===== src/rtl/regression_error_stats.sv =====
// regression_error_stats
// ----------------------
// Reduces one dataset of N signed residuals into fit-quality statistics:
// sum of squared errors, sum of absolute errors, the largest absolute error
// together with the index where it first occurs, and a count of outliers
// above a programmable threshold.
//
// Ports:
//   clk        rising-edge clock for all state
//   reset      asynchronous, active-high; returns to IDLE and clears everything
//   start      begin a new collection (taken in IDLE or DONE only)
//   ei_valid   residual strobe
//   ei         signed two's-complement residual (W bits)
//   threshold  unsigned outlier threshold, held stable while collecting
//   busy       high while collecting
//   done       high once all N samples are in, held until the next start
//   sse        sum of ei^2 (SW bits, unsigned)
//   sae        sum of |ei| (W+CW bits, unsigned)
//   max_abs    largest |ei| seen so far
//   max_idx    0-based index of the first sample that reached max_abs
//   outliers   number of samples with |ei| > threshold
module regression_error_stats #(
  parameter int W  = 20,
  parameter int N  = 150,
  parameter int CW = 8,
  parameter int SW = 48
) (
  input  logic              clk,
  input  logic              reset,
  input  logic              start,
  input  logic              ei_valid,
  input  logic [W-1:0]      ei,
  input  logic [W-1:0]      threshold,
  output logic              busy,
  output logic              done,
  output logic [SW-1:0]     sse,
  output logic [W+CW-1:0]   sae,
  output logic [W-1:0]      max_abs,
  output logic [CW-1:0]     max_idx,
  output logic [CW-1:0]     outliers
);

  typedef enum logic [1:0] {
    IDLE    = 2'd0,
    COLLECT = 2'd1,
    DONE    = 2'd2
  } state_t;

  localparam logic [CW-1:0] LAST_IDX = CW'(N - 1);

  state_t            state_q;
  logic              busy_q;
  logic              done_q;
  logic [SW-1:0]     sse_q;
  logic [W+CW-1:0]   sae_q;
  logic [W-1:0]      max_abs_q;
  logic [CW-1:0]     max_idx_q;
  logic [CW-1:0]     outliers_q;
  logic [CW-1:0]     cnt_q;

  logic [W-1:0]      abs_d;
  logic [2*W-1:0]    sq_d;
  logic [SW-1:0]     sse_d;
  logic [W+CW-1:0]   sae_d;
  logic              max_upd_d;
  logic              out_upd_d;

  // Per-sample arithmetic: magnitude, square and the candidate accumulator values.
  always_comb begin
    abs_d     = ei;
    sq_d      = {(2*W){1'b0}};
    sse_d     = sse_q;
    sae_d     = sae_q;
    max_upd_d = 1'b0;
    out_upd_d = 1'b0;
    // Two's-complement negate; the most negative code maps onto 2^(W-1),
    // which is still representable as a W-bit unsigned magnitude.
    if (ei[W-1]) begin
      abs_d = ~ei + W'(1);
    end else begin
      abs_d = ei;
    end
    sq_d      = {{W{1'b0}}, abs_d} * {{W{1'b0}}, abs_d};
    sse_d     = sse_q + SW'(sq_d);
    sae_d     = sae_q + (W+CW)'(abs_d);
    // Strict comparisons: ties keep the earlier index, equal-to-threshold is not an outlier.
    max_upd_d = (abs_d > max_abs_q);
    out_upd_d = (abs_d > threshold);
  end

  // Collection FSM with registered status flags and statistic accumulators.
  always_ff @(posedge clk or posedge reset) begin
    if (reset) begin
      state_q    <= IDLE;
      busy_q     <= 1'b0;
      done_q     <= 1'b0;
      sse_q      <= {SW{1'b0}};
      sae_q      <= {(W+CW){1'b0}};
      max_abs_q  <= {W{1'b0}};
      max_idx_q  <= {CW{1'b0}};
      outliers_q <= {CW{1'b0}};
      cnt_q      <= {CW{1'b0}};
    end else begin
      case (state_q)
        IDLE, DONE: begin
          // A strobe arriving with start is deliberately dropped here.
          if (start) begin
            state_q    <= COLLECT;
            busy_q     <= 1'b1;
            done_q     <= 1'b0;
            sse_q      <= {SW{1'b0}};
            sae_q      <= {(W+CW){1'b0}};
            max_abs_q  <= {W{1'b0}};
            max_idx_q  <= {CW{1'b0}};
            outliers_q <= {CW{1'b0}};
            cnt_q      <= {CW{1'b0}};
          end else begin
            state_q <= state_q;
          end
        end
        COLLECT: begin
          if (ei_valid) begin
            sse_q <= sse_d;
            sae_q <= sae_d;
            if (max_upd_d) begin
              max_abs_q <= abs_d;
              max_idx_q <= cnt_q;
            end else begin
              max_abs_q <= max_abs_q;
            end
            if (out_upd_d) begin
              outliers_q <= outliers_q + CW'(1);
            end else begin
              outliers_q <= outliers_q;
            end
            cnt_q <= cnt_q + CW'(1);
            if (cnt_q == LAST_IDX) begin
              state_q <= DONE;
              busy_q  <= 1'b0;
              done_q  <= 1'b1;
            end else begin
              state_q <= COLLECT;
            end
          end else begin
            state_q <= COLLECT;
          end
        end
        default: begin
          state_q <= IDLE;
          busy_q  <= 1'b0;
          done_q  <= 1'b0;
        end
      endcase
    end
  end

  assign busy     = busy_q;
  assign done     = done_q;
  assign sse      = sse_q;
  assign sae      = sae_q;
  assign max_abs  = max_abs_q;
  assign max_idx  = max_idx_q;
  assign outliers = outliers_q;

endmodule


===== config.mk =====
export PLATFORM = asap7
export DESIGN_NAME = regression_error_stats
export DESIGN_NICKNAME = d
export VERILOG_FILES = /design/src/rtl/regression_error_stats.sv
export SDC_FILE = /design/constraint.sdc
export NUM_CORES = 1
export LEC_CHECK = 0
export ABC_CLOCK_PERIOD_IN_PS = 2050
export BUFFER_PORTS_ARGS = -buffer_cell BUFx2_ASAP7_75t_R
export CORE_MARGIN = 1.5
export CORE_UTILIZATION = 63
export CORNER = TC
export CTS_CLUSTER_SIZE = 40
export DETAILED_ROUTE_END_ITERATION = 10
export GPL_ROUTABILITY_DRIVEN = 0
export PLACE_DENSITY = 0.9
export SETUP_SLACK_MARGIN = 40.0
export SLEW_MARGIN = 20
export SYNTH_ARGS = -nofsm -noshare
export SYNTH_HDL_FRONTEND = slang
export SYNTH_SLANG_ARGS = --single-unit

===== constraint.sdc =====
# times in ps, capacitances in fF
create_clock -name clk -period 2050 [get_ports clk]
set_input_delay 410 -clock clk [delete_from_list [all_inputs] [get_ports clk]]
set_output_delay 410 -clock clk [all_outputs]
set_load 5 [all_outputs]

# ---- After elaboration in Yosys (flattened, before gate mapping)
# Cells that the tools add are included.
dict set report classes {
  addsub 5
  n_mul 1
  n_lt_le_gt_ge 2
  n_eq_ne 8
  n_mux 32
  bitwise 1
  reduce_logical 7
}
# operator n
set ops {}
lappend ops {{two-way mux 48 bit} 2}
lappend ops {{case mux 48 bit (2 select lines)} 1}
lappend ops {{two-way mux 20 bit} 4}
lappend ops {{two-way mux 28 bit} 2}
lappend ops {{case mux 28 bit (2 select lines)} 1}
lappend ops {{adder 48 x 40 -> 48 bit} 1}
lappend ops {{two-way mux 8 bit} 6}
lappend ops {{case mux 8 bit (2 select lines)} 3}
lappend ops {{greater-than comparator 20 bit} 2}
lappend ops {{multiplier 20 x 20 -> 40 bit} 1}
lappend ops {{case mux 20 bit (2 select lines)} 1}
lappend ops {{adder 28 x 20 -> 28 bit} 1}
lappend ops {{adder 20 x 1 -> 20 bit, second input constant} 1}
lappend ops {{NOT 20 bit} 1}
lappend ops {{adder 8 x 1 -> 8 bit, second input constant} 2}
lappend ops {{inequality test 2 bit, second input constant} 5}
lappend ops {{equality test 8 bit, second input constant} 1}
lappend ops {{AND reduction 4 bit} 2}
lappend ops {{two-way mux 1 bit} 6}
lappend ops {{two-way mux 2 bit} 3}
lappend ops {{AND reduction 3 bit} 2}
lappend ops {{case mux 1 bit (2 select lines)} 2}
lappend ops {{case mux 2 bit (2 select lines)} 1}
lappend ops {{equality test 2 x 1 -> 1 bit, second input constant} 1}
lappend ops {{other kinds (4)} 4}
dict set report totals {
  register_bits 124
  inputBits 44
  output_inout_bits 114
  word_cells 65
}

# ---- Longest topological paths before layout
# Gate-level depths: netlist (run 1).
dict set report depth {
  word_depth 7
  ltp_mapped 37
  mapped_depth_nobuf 34
}

# ---- Least setup slack after synthesis (run 1)
# OpenSTA, ideal clock, no wires.
dict set report synth_path {
  path_type {input to register}
  start {in ei[7]}
  end {reg sse_q[46] (netlist: sse[46])}
  setup_time_ps 18.5
  arrival_time_ps 1573.5
  required_time_ps 2031.5
  slack_ps 458.0
  cell_stages 33
  path_buffers 5
  cell_sequence {BUFx6f -> OR5x1 -> OR5x1 -> BUFx6f -> AND2x2 -> XNOR2x2 -> BUFx2 -> BUFx2 -> BUFx2 -> OR2x2 -> FAx1 -> FAx1 -> INVx1 -> FAx1 -> INVx1 -> FAx1 -> INVx1 -> FAx1 -> INVx1 -> FAx1 -> INVx1 -> FAx1 -> XOR2x2 -> NAND2x1 -> OR3x1 -> OAI21x1 -> NAND2x1 -> OA211x2 -> OA31x2 -> AO21x2 -> OR4x1 -> XNOR2x2 -> AND2x4}
}
dict set report synth_via {
  elab_chain_len 7
}
# element line_no
set synth_lines {}
lappend synth_lines {{start: declaration} 32} ;# input logic [W-1:0] ei,
lappend synth_lines {{NOT 20 bit} 79} ;# abs_d = ~ei + W'(1);
lappend synth_lines {{adder 20 x 1 -> 20 bit} 79}
lappend synth_lines {{two-way mux 20 bit (*)} 78} ;# if (ei[W-1]) begin
lappend synth_lines {{multiplier 20 x 20 -> 40 bit (*)} 83} ;# sq_d = {{W{1'b0}}, abs_d} * {{W{1'b0}}, abs_d};
lappend synth_lines {{adder 48 x 40 -> 48 bit (*)} 84} ;# sse_d = sse_q + SW'(sq_d);
lappend synth_lines {{two-way mux 48 bit (*)} 122} ;# if (ei_valid) begin
lappend synth_lines {{case mux 48 bit (2 select lines) (*)} 104} ;# case (state_q)
lappend synth_lines {{end signal: assignment} 97} ;# sse_q <= {SW{1'b0}};
lappend synth_lines {{end signal: assignment} 111} ;# sse_q <= {SW{1'b0}};
lappend synth_lines {{end signal: assignment} 123} ;# sse_q <= sse_d;
lappend synth_lines {{end: declaration} 54} ;# logic [SW-1:0] sse_q;
# Every way passes the cells marked *; elsewhere a longest branch is shown, timed or not. The select of a mux whose other input is x is not followed.
# A chain may end at the register's enable or synchronous reset.

# ---- Final worst setup path (run 1)
dict set report layout_path {
  start {in ei[0]}
  end {reg sse_q[46] (netlist: sse[46])}
}
# Same word-level chain as after synthesis.

==> results.md, run 1 <==
- The run finished with clean final reports.
- The adder-cell share of the synthesized area is 18.0%.
- Once placement completed, the tool counted placed cells totaling 2801.
- The critical path start-end classification is in -> reg.
- For this run the aggregate overflow at the end of global routing stands at 0.
- The fraction of the mapped netlist area in compound gates is 18.9%.
- The number of slew-limit violations in the final report is 0.
- The share of final-layout standard cells stronger than drive strength 1 is 39.8%.
- The layout overhead on the synthesized area is 6.74%.
- The most common cell after layout, fill and taps aside is INVx1_ASAP7_75t_R.
- After layout, the minimum clock period comes to 1740 ps.
- Of the available clock period, the critical path in the final layout requires 84.9%.
- The most instantiated flip-flop cell in the synthesis netlist is DFFASRHQNx1_ASAP7_75t_R.
- The cell chosen for the clock root is BUFx8_ASAP7_75t_R.
- TritonCTS built the clock tree.
- Pin placement for this block handled 158 I/O pins.
- The number of nets in the finished design is 2908.
- In this run the worst setup path begins at ei[0].
- The maximum fanout along the worst path is 44.
- The repair_antennas step left the layout with diodes totalling 0.
- The parity-gate share of the synthesized area counting xor and xnor cells is 19.4%.
- The number of buffers added to fix hold violations after cts is 0.
- For this run, the number of Yosys warnings is 1.
- The average vias per placed instance is 8.27.
- After detailed routing, the total wire length is 7320 um.
- The worst setup path is captured at a register.
- The tightest min-delay check is of the reg -> reg type.
- The tightest slew margin relative to the limit is 29.8%.
- The hold violation total from the final report is 0.
- The average instance in the mapped netlist occupies 0.123 um2.
- After synthesis, the largest family of logic cells by area is XOR/XNOR gates.
- The critical path arrival is 1801 ps.
- Buffers placed on the I/O ports in this run total 157.
- In this design, the stage delay of the slowest critical-path cell is 107 ps.
- The clock buffer count from CTS is 17.
- The die covers 623 um2.
- Once the floorplan was initialized, standard cells occupied 64.2% of the core.
- The critical path data required time is 2110 ps.
- The clock slew at the register clock pins of the worst setup and hold paths is 13 ps.
- The number of violations of the max-capacitance limit is 0.
- The cell count after synthesis is 2481.
- The first-pass GRT wire length is 11300 um.
- The global-route usage over all layers is 14.1%.
- Ranked by total cell area, the synthesized netlist is headed by DFFASRHQNx1_ASAP7_75t_R, XNOR2x2_ASAP7_75t_R, FAx1_ASAP7_75t_R, INVx1_ASAP7_75t_R, AND2x2_ASAP7_75t_R.
- The top cell types in the final layout, fill and taps aside, are INVx1_ASAP7_75t_R, XNOR2x2_ASAP7_75t_R, FAx1_ASAP7_75t_R.
- The hold-critical path depth is 1.
- The post-synthesis share of cell area spent on and, or, nand and nor gates is 19.0%.
- In this run the vertical extent of the chip is 25.0 um.
- The type of element launching the critical path is an input pin.
- The slowest stage of the critical path is the FAx1_ASAP7_75t_R cell.
- Summing every instance area after synthesis gives 304 um2.
- The x dimension of the die is 25.0 um.
- After floorplanning, the core was divided into 80 placement rows.
- Post-CTS repair changed the size of 0 cells.
- For this run, design rule violations remaining after detail routing come to 0.
- Setup repair after global routing left no endpoint under its margin.
- Derived from the worst setup path, the maximum achievable clock frequency is 575 MHz.
- The largest net degree at the start of global routing is 98.
- For this block, the initial DRC count from the detailed router was 679.
- The core area is 474 um2.
- Once detailed placement completed, the half-perimeter wirelength came to 5630 um.
- The number of unique standard cell types used by synthesis is 44.
- Counting stages on the worst path, the most repeated cell is INVx1_ASAP7_75t_R.
- The reg2reg setup slack is 1199 ps.
- The clock insertion delay at the later pin of the skew report is 87 ps.
- CTS saw 124 sinks.
- The number of filler instances in the final layout is 2133.
- The final setup violation count is 0.
- For this run, the number of standard cells in the final layout without fillers is 2833.
- The number of global-route vias before repair is 21422.
- The detail route stage leaves a number of antenna-violating nets equal to 0.
- The hold path startpoint is max_idx[3]$_DFFE_PP0P_.
- The startpoint identified for the worst register-to-register timing path is sse[11]$_DFFE_PP0P_.
- The cell depth of the worst flop-to-flop path is 20.
- The pre-antenna-repair detailed-routing pass consisted of 5 iterations.
- The transition time at the pin with the least slew margin is 225 ps.
- Setup total negative slack on the finished layout was measured at 0 ps.
- Of the post-synthesis cell area, the dominant cell type holds 15.5%.
- Counting flops and latches in the post-synthesis netlist gives 124.
- The biggest area contributor in the post-synthesis netlist is DFFASRHQNx1_ASAP7_75t_R.
- The CTS H-tree depth is 4.
- The share of the yosys chip area belonging to registers is 15.5%.
- No sink is reached through more buffers than the 2 on the longest clock path.
- The clock skew after layout is 12.4 ps.
- The number of vias after detailed routing is 23419.
- Dividing the detail-routed wire length by the instance count gives 2.58 um.
- Once the clock tree was built, the setup fixing pass inserted 0 buffers.
- The proportion of synthesized flip-flops having asynchronous set or reset is 100%.
- The worst hold slack after final layout is 57.3 ps.
## registers in the layout, indices dropped and copies added, names as in the netlist
| register | count |
|---|---|
| busy | 1 |
| sse | 48 |
| state_q | 2 |
| max_idx | 8 |
| done | 1 |
| cnt_q | 8 |
| outliers | 8 |
| sae | 28 |
| max_abs | 20 |
## final cells by class
type / instances / area, um2 / share of cell area [%]
multi-input combinational: 1807 / 229 / 70.6
clock inverter: 12 / 2.07 / 0.638
tie: 124 / 5.42 / 1.67
inverter: 423 / 18.5 / 5.71
clock buffer: 20 / 5.79 / 1.78
timing repair buffer: 163 / 12.0 / 3.71
sequential: 124 / 47.0 / 14.5
tap: 160 / 4.67 / 1.44
## logic make-up after synthesis
group / count (synthesis)
AO/OA/AOI/OAI: 491
XOR/XNOR: 368
adder cells (fa/ha/maj): 303
buffers and inverters: 549
flip-flops: 124
other: 1
AND/OR/NAND/NOR: 645
## final timing paths
kind                                                to
worst max-delay path               sse[46]$_DFFE_PP0P_
worst min-delay path            max_idx[3]$_DFFE_PP0P_
worst max register to register     sse[45]$_DFFE_PP0P_
worst min register to register  max_idx[3]$_DFFE_PP0P_
max in group asynchronous         cnt_q[4]$_DFFE_PP0P_
min in group asynchronous          sse[35]$_DFFE_PP0P_
## per-stage QoR
stage          utilization (%)  cell area, um2  setup slack [ps]
3_5_place_dp              66.8             317               268
6_report                  68.5             324               310
4_1_cts                   68.5             324               339
2_1_floorplan                -             309               458
3_3_place_gp              66.8             317               310
5_1_grt                   68.5             324               289
## Yosys cell counts (2+ instances only)
cell type and count:
MAJx2_ASAP7_75t_R 99, NOR3x1_ASAP7_75t_R 3, AOI21x1_ASAP7_75t_R 27, AND2x4_ASAP7_75t_R 2, OR5x1_ASAP7_75t_R 10, AND3x1_ASAP7_75t_R 60, AO22x1_ASAP7_75t_R 13, AO221x1_ASAP7_75t_R 16
AO32x1_ASAP7_75t_R 46, OAI22x1_ASAP7_75t_R 37, NOR2x1_ASAP7_75t_R 88, OA33x2_ASAP7_75t_R 2, NAND3x1_ASAP7_75t_R 4, INVx1_ASAP7_75t_R 423, AO211x2_ASAP7_75t_R 4, AND4x1_ASAP7_75t_R 8
OA222x2_ASAP7_75t_R 6, AOI211x1_ASAP7_75t_R 3, BUFx6f_ASAP7_75t_R 4, AND5x1_ASAP7_75t_R 4, DFFASRHQNx1_ASAP7_75t_R 124, XNOR2x1_ASAP7_75t_R 3, OA211x2_ASAP7_75t_R 37, OAI21x1_ASAP7_75t_R 70
OA31x2_ASAP7_75t_R 9, AND2x2_ASAP7_75t_R 191, AO21x1_ASAP7_75t_R 119, XNOR2x2_ASAP7_75t_R 269, OA21x2_ASAP7_75t_R 77, OA22x2_ASAP7_75t_R 8, OR4x1_ASAP7_75t_R 21, AOI22x1_ASAP7_75t_R 10
OR3x1_ASAP7_75t_R 82, XOR2x2_ASAP7_75t_R 96, FAx1_ASAP7_75t_R 204, BUFx2_ASAP7_75t_R 121, OR2x2_ASAP7_75t_R 66, AOI221x1_ASAP7_75t_R 4, NAND2x1_ASAP7_75t_R 106
## critical path, delay by kind of cell
| kind | cells | cell delay [ps] |
|---|---|---|
| AND/OR/NAND/NOR | 9 | 402 |
| adder cells (fa/ha/maj) | 5 | 311 |
| buffers and inverters | 8 | 240 |
| AO/OA/AOI/OAI | 5 | 210 |
| XOR/XNOR | 4 | 201 |
## per-layer routing
metal / track usage [%] / wire length [um] / vias up / part of all wire, %
M1: - / - / 7858 / -
M2: 30.1 / 2060 / 12894 / 28
M3: 31.0 / 3870 / 2378 / 53
M4: 4.32 / 1150 / 285 / 16
M5: 3.18 / 233 / 4 / 3.2
M6: 0 / 4 / 0 / 0.055
M7: 0 / 0 / - / 0
Power of run 1 is left out: the tool's default activity adds up to more than one toggle a clock period on the data nets, which glitch-free logic cannot reach.
==> run 2, diff against run 1 <==
- ABC_CLOCK_PERIOD_IN_PS: 2050 -> 1580
- CORE_UTILIZATION: 63 -> 57
- PLACE_DENSITY: 0.9 -> 0.87
- clock period: 2050 -> 1580 ps (I/O delays scaled with it)
==> results.md, run 2 (synthesis gave the netlist of run 1 again) <==
- For the pin with the worst max-slew slack, the measured transition is 205 ps.
- Compared with the post-synthesis result, the final layout area differs by 7.95%.
- The library cell used most frequently in the layout, excluding fill and tap cells, is INVx1_ASAP7_75t_R.
- The global-route usage over all layers is 13.4%.
- The x dimension of the die is 26.1 um.
- The number of buffers inserted by port buffering is 157.
- The number of global-route vias before repair is 21671.
- In the final routing, the length of wire on M2 measures 2150 um.
- STA classifies the critical path endpoint as a register.
- The cell chosen for the clock root is BUFx8_ASAP7_75t_R.
- In this run, the number of DRC markers left after iteration 0 of detailed routing was 562.
- By instance count, the cell type seen most on the critical path is FAx1_ASAP7_75t_R.
- The worst pin sits at a relative slew slack of 35.8%.
- The final sum of negative setup slack is 0 ps.
- The tool flagged a number of max-cap violations equal to 0.
- The time the worst path needs with I/O delays and setup is 1496 ps.
- The global-route track usage on M4 is 4.39%.
- The die boundary height is 26.1 um.
- The number of buffers added to fix hold violations after cts is 0.
- The final clock period utilization by the worst path is 94.7%.
- For this configuration, the core starts out at a cell density of 57.4%.
- The maximum frequency from static timing analysis is 668 MHz.
- The clock arrives with 16.0 ps of skew.
- The highest cell delay on the worst timing path is 85 ps.
- Clock latency on the worst-skew pair, taken at its later pin, is 90 ps.
- The flip-flop count of the largest register, all copies and words added is 48.
- The M2 track demand over resource in global routing is 28.4%.
- Clock-pin slew was measured on the worst setup and hold paths at 15 ps.
- The M3 routing resource usage after global routing is 29.2%.
- The area of the multi-input gates is 229 um2.
- In the detailed route, the total length drawn on M4 is 1160 um.
- The number of setup buffers added after CTS is 0.
- The run finished with clean final reports.
- Setup repair after global routing left no endpoint under its margin.
- The standard cell with the maximum stage delay on the critical path is FAx1_ASAP7_75t_R.
- The count of unresolved DRC violations after routing is 0.
- The H-tree generated during clock tree synthesis spans 4 levels.
- The average detailed-routed wire length per instance is 2.63 um.
- The clock buffer count from CTS is 17.
- At the worst endpoint, the arrival time is 1559 ps.
- The path type of the worst min-delay path is reg -> reg.
- The critical path start-end classification is in -> reg.
- The number of vias after detailed routing is 23521.
- The die covers 681 um2.
- The hold violation total from the final report is 0.
- After floorplanning, the core was sized to cover 529 um2.
- Detailed placement ended at an HPWL of 5860 um.
- The number of iterations in the first detailed-routing pass is 7.
- In the final layout, the share of cells above drive strength 1 is 40.5%.
- The number of antenna diodes is 0.
- Fill cells in the final layout number 2382.
- The number of clock sinks is 124.
- The number of resized instances in the post-cts repair step is 0.
- The largest net degree at the start of global routing is 71.
- The final setup violation count is 0.
- The post-detailed-routing wire length is 7560 um.
- The routed design uses 3990 um of M3 wire.
- At the worst endpoint, the required time is 1642 ps.
- Of all nets on the critical path, the largest fanout is 20.
- The clock tree from TritonCTS is built.
- The count of nets left with antenna violations once routing finished came out at 0.
- The maximum count of clock buffers along a single path is 2.
- The first-pass GRT wire length is 11700 um.
- STA classifies the critical path startpoint as an input pin.
- The global route total overflow is 0.
- The number of slew-limit violations in the final report is 0.
- The number of placement rows is 85.
- In this run the count of I/O pins placed on the die edge is 158.
- The most used routing layer is M3.
- The top cell types in the final layout, fill and taps aside, are INVx1_ASAP7_75t_R, XNOR2x2_ASAP7_75t_R, FAx1_ASAP7_75t_R.
- The average vias per placed instance is 8.18.
- The number of nets in the finished design is 2939.
- The sequential cells in the finished layout cover a total of 47.0 um2.
==> run 2: final cells by class <==
type / count / area share (%)
Clock buffer: 18 / 1.68
Clock inverter: 14 / 0.729
Inverter: 423 / 5.65
Multi-Input combinational cell: 1807 / 69.8
Sequential cell: 124 / 14.3
Tap cell: 170 / 1.51
Tie cell: 124 / 1.65
Timing Repair Buffer: 194 / 4.69
==> run 2: final timing paths <==
path	from	endpoint	slack, ps	cells past startpoint
worst max-delay path	ei[2]	sse[46]$_DFFE_PP0P_	84	29
min in group asynchronous	reset	sse[41]$_DFFE_PP0P_	265	2
max in group asynchronous	reset	max_abs[5]$_DFFE_PP0P_	1100	5
worst min register to register	max_idx[4]$_DFFE_PP0P_	max_idx[4]$_DFFE_PP0P_	57	1
worst max register to register	sse[11]$_DFFE_PP0P_	sse[45]$_DFFE_PP0P_	736	22
worst min-delay path	max_idx[4]$_DFFE_PP0P_	max_idx[4]$_DFFE_PP0P_	57	1
==> run 2: per-stage QoR <==
stage          hold slack [ps]  util (%)  instances  setup WS, ps  instance area (um2)
5_1_grt                   59.5      62.0       2874          68.4                  328
4_1_cts                   57.5      61.9       2872           106                  327
6_report                  57.2      62.0       2874          83.6                  328
3_5_place_dp              58.0      60.4       2840          32.4                  320
3_3_place_gp              57.2      60.4       2840          60.3                  320
2_1_floorplan             55.4         -       2604          82.0                  309
==> run 2: routing by layer <==
metal  part of all wire (%)  vias to the layer above
M1                        -                     7919
M2                       28                    13071
M3                       53                     2246
M4                       15                      275
M5                      3.4                       10
M6                    0.053                        0
M7                        0                        -
==> run 2: worst max-delay path, delay by kind of cell <==
| family | cells | cell delay [ps] |
|---|---|---|
| fa+ha+maj | 6 | 391 |
| simple gates | 8 | 272 |
| buf+inv | 5 | 149 |
| xor+xnor | 4 | 201 |
| compound gates | 6 | 204 |
Power of run 2 is left out for the same reason.
==> run 3, diff against run 2 <==
- ABC_CLOCK_PERIOD_IN_PS: 1580 -> 1574
- CORE_MARGIN: 1.5 -> not set
- CORE_UTILIZATION: 57 -> 63
- PLACE_DENSITY: 0.87 -> 0.9
- TNS_END_PERCENT: not set -> 30
- clock period: 1580 -> 1574 ps (I/O delays scaled with it)
==> results.md, run 3 (synthesis gave the netlist of run 1 again) <==
- The number of violations of the max-capacitance limit is 0.
- Leaving out fill and tap cells, the most frequent cell in the layout is INVx1_ASAP7_75t_R.
- The cell chosen for the clock root is BUFx8_ASAP7_75t_R.
- The critical path in this run is classified as in -> reg.
- The M3 layer wire length in the routed design is 4030 um.
- Before antenna repair, the detailed router went through 4 iterations.
- The flip-flop count of the largest register, all copies and words added is 48.
- In the finished design, the share of the clock period the worst path needs comes to 95.1%.
- The highest cell delay on the worst timing path is 96 ps.
- The worst pin sits at a relative slew slack of 36.6%.
- The detailed router put a total of 2060 um of wire on M2.
- The die covers 574 um2.
- The maximum fanout along the worst path is 28.
- The standard cell with the maximum stage delay on the critical path is FAx1_ASAP7_75t_R.
- On the final layout, the worst hold slack is 57.4 ps.
- The critical path data required time is 1630 ps.
- The x dimension of the die is 24.0 um.
- The CTS H-tree depth is 4.
- Together, buffers and inverters on the worst path number 7.
- Dividing the detail-routed wire length by the instance count gives 2.63 um.
- On the critical path the largest part of the delay comes from adder cells.
- After clock tree synthesis, the setup repair step added 0 buffers.
- The average vias per placed instance is 8.20.
- The kind of end point of the critical path is a register.
- The number of buffers added to fix hold violations after cts is 0.
- After detailed routing, the M4 layer carries 1210 um of wire.
- The number of buffers inserted by port buffering is 157.
- In the layout the commonest cells are INVx1_ASAP7_75t_R, XNOR2x2_ASAP7_75t_R, FAx1_ASAP7_75t_R.
- The global-route usage over all layers is 15.7%.
- The final HPWL from detailed placement is 5720 um.
- The clock insertion delay at the later pin of the skew report is 84 ps.
- The dominant cell type by count on the critical path is FAx1_ASAP7_75t_R.
- The run finished with clean final reports.
- STA puts the critical path data arrival time at 1552 ps.
- Summed over all failing endpoints, the final setup total negative slack is 0 ps.
- The uppermost layer routed is M6.
- In the routed design, unresolved DRC markers number 0.
- The global route total overflow is 0.
- The number of resized instances in the post-cts repair step is 0.
- The transition time at the pin with the least slew margin is 203 ps.
- The number of antenna diodes is 0.
- In this run, the number of DRC markers left after iteration 0 of detailed routing was 619.
- The number of clock sinks is 124.
- The type of element launching the critical path is an input pin.
- Pin placement for this block handled 158 I/O pins.
- The detail route stage leaves a number of antenna-violating nets equal to 0.
- The maximum count of clock buffers along a single path is 2.
- The first global-routing pass estimated 11600 um of wire.
- The hold violation total from the final report came to 0.
- The end-of-flow core utilization is 68.4%.
- After floorplanning, the core was sized to cover 479 um2.
- Counting I/O delays and the setup requirement, the final critical path takes 1496 ps.
- Clock-pin slew was measured on the worst setup and hold paths at 13 ps.
- The final setup violation count is 0.
- The layout overhead on the synthesized area is 7.82%.
- Once the floorplan was initialized, standard cells occupied 63.4% of the core.
- The path class of the tightest hold or removal check is reg -> reg.
- Summed over all layers, the routed wires come to 7550 um.
- TritonCTS built the clock tree.
- Counting the buffers created by CTS gives 17.
- The routed layout has 23474 vias.
- The number of placement rows is 81.
- Of the cells placed in the final design, the portion with a size suffix greater than 1 is 40.5%.
- The clock skew after layout is 7.58 ps.
- The die boundary height is 24.0 um.
- Timing would allow up to 668 MHz.
- The number of global-route vias before repair is 21961.
- Setup repair after global routing left no endpoint under its margin.
- The number of slew-limit violations in the final report came to 0.
- The largest net degree at the start of global routing is 100.
- The number of nets in the finished design is 2937.
-- run 3: cell count changes in the layout (fill, tap and decap cells not counted), sizes merged --
| cell | delta |
|---|---|
| INV | -1 |
| CKINVDC | +1 |
| BUF | -2 |
-- run 3: worst register-to-register path, stage by stage, from the launching register on --
cell and delay, ps:
DFFASRHQNx1_ASAP7_75t_R 69, XNOR2x2_ASAP7_75t_R 36, XNOR2x2_ASAP7_75t_R 37, FAx1_ASAP7_75t_R 62, FAx1_ASAP7_75t_R 55, INVx1_ASAP7_75t_R 20, FAx1_ASAP7_75t_R 41, INVx1_ASAP7_75t_R 19
FAx1_ASAP7_75t_R 38, INVx1_ASAP7_75t_R 19, FAx1_ASAP7_75t_R 93, XOR2x2_ASAP7_75t_R 59, NAND2x1_ASAP7_75t_R 19, OA21x2_ASAP7_75t_R 29, OA21x2_ASAP7_75t_R 24, OA21x2_ASAP7_75t_R 22
OA21x2_ASAP7_75t_R 30, AO21x1_ASAP7_75t_R 27, AO21x1_ASAP7_75t_R 29, NAND2x1_ASAP7_75t_R 25, AO211x2_ASAP7_75t_R 36, AND3x1_ASAP7_75t_R 25, OA21x2_ASAP7_75t_R 21
-- run 3: final timing paths --
kind | from | to | slack, ps | cells past startpoint
setup / recovery | ei[6] | sse[45]$_DFFE_PP0P_ | 78 | 30
hold / removal | max_abs[9]$_DFFE_PP0P_ | max_abs[9]$_DFFE_PP0P_ | 57 | 1
setup reg to reg | sse[14]$_DFFE_PP0P_ | sse[45]$_DFFE_PP0P_ | 717 | 22
hold reg to reg | max_abs[9]$_DFFE_PP0P_ | max_abs[9]$_DFFE_PP0P_ | 57 | 1
max in group asynchronous | reset | sse[39]$_DFFE_PP0P_ | 1140 | 4
min in group asynchronous | reset | sse[35]$_DFFE_PP0P_ | 249 | 2
-- run 3: area by class of cell --
| class | count | area (um2) |
|---|---|---|
| Clock inverter | 14 | 2.62 |
| Tie cell | 124 | 5.42 |
| Fill cell | 2119 | 152 |
| Clock buffer | 18 | 5.48 |
| Sequential cell | 124 | 47.0 |
| Tap cell | 162 | 4.72 |
| Timing Repair Buffer | 192 | 15.0 |
| Multi-Input combinational cell | 1807 | 229 |
| Inverter | 423 | 18.5 |
-- run 3: per-stage QoR --
step,std cells,setup WS [ps],area (um2)
floorplan,2604,77.2,309
global placement,2831,53.3,319
detailed placement,2831,15.6,319
CTS,2863,95.6,327
global route,2864,43.6,328
finish,2864,77.9,328
-- run 3: metal layers --
metal	GRT usage (%)	vias to the layer above
M3	34.8	2203
M7	0	-
M2	33.0	13078
M5	3.67	6
M4	4.77	275
M1	-	7912
M6	0	0
Power of run 3 is left out for the same reason.
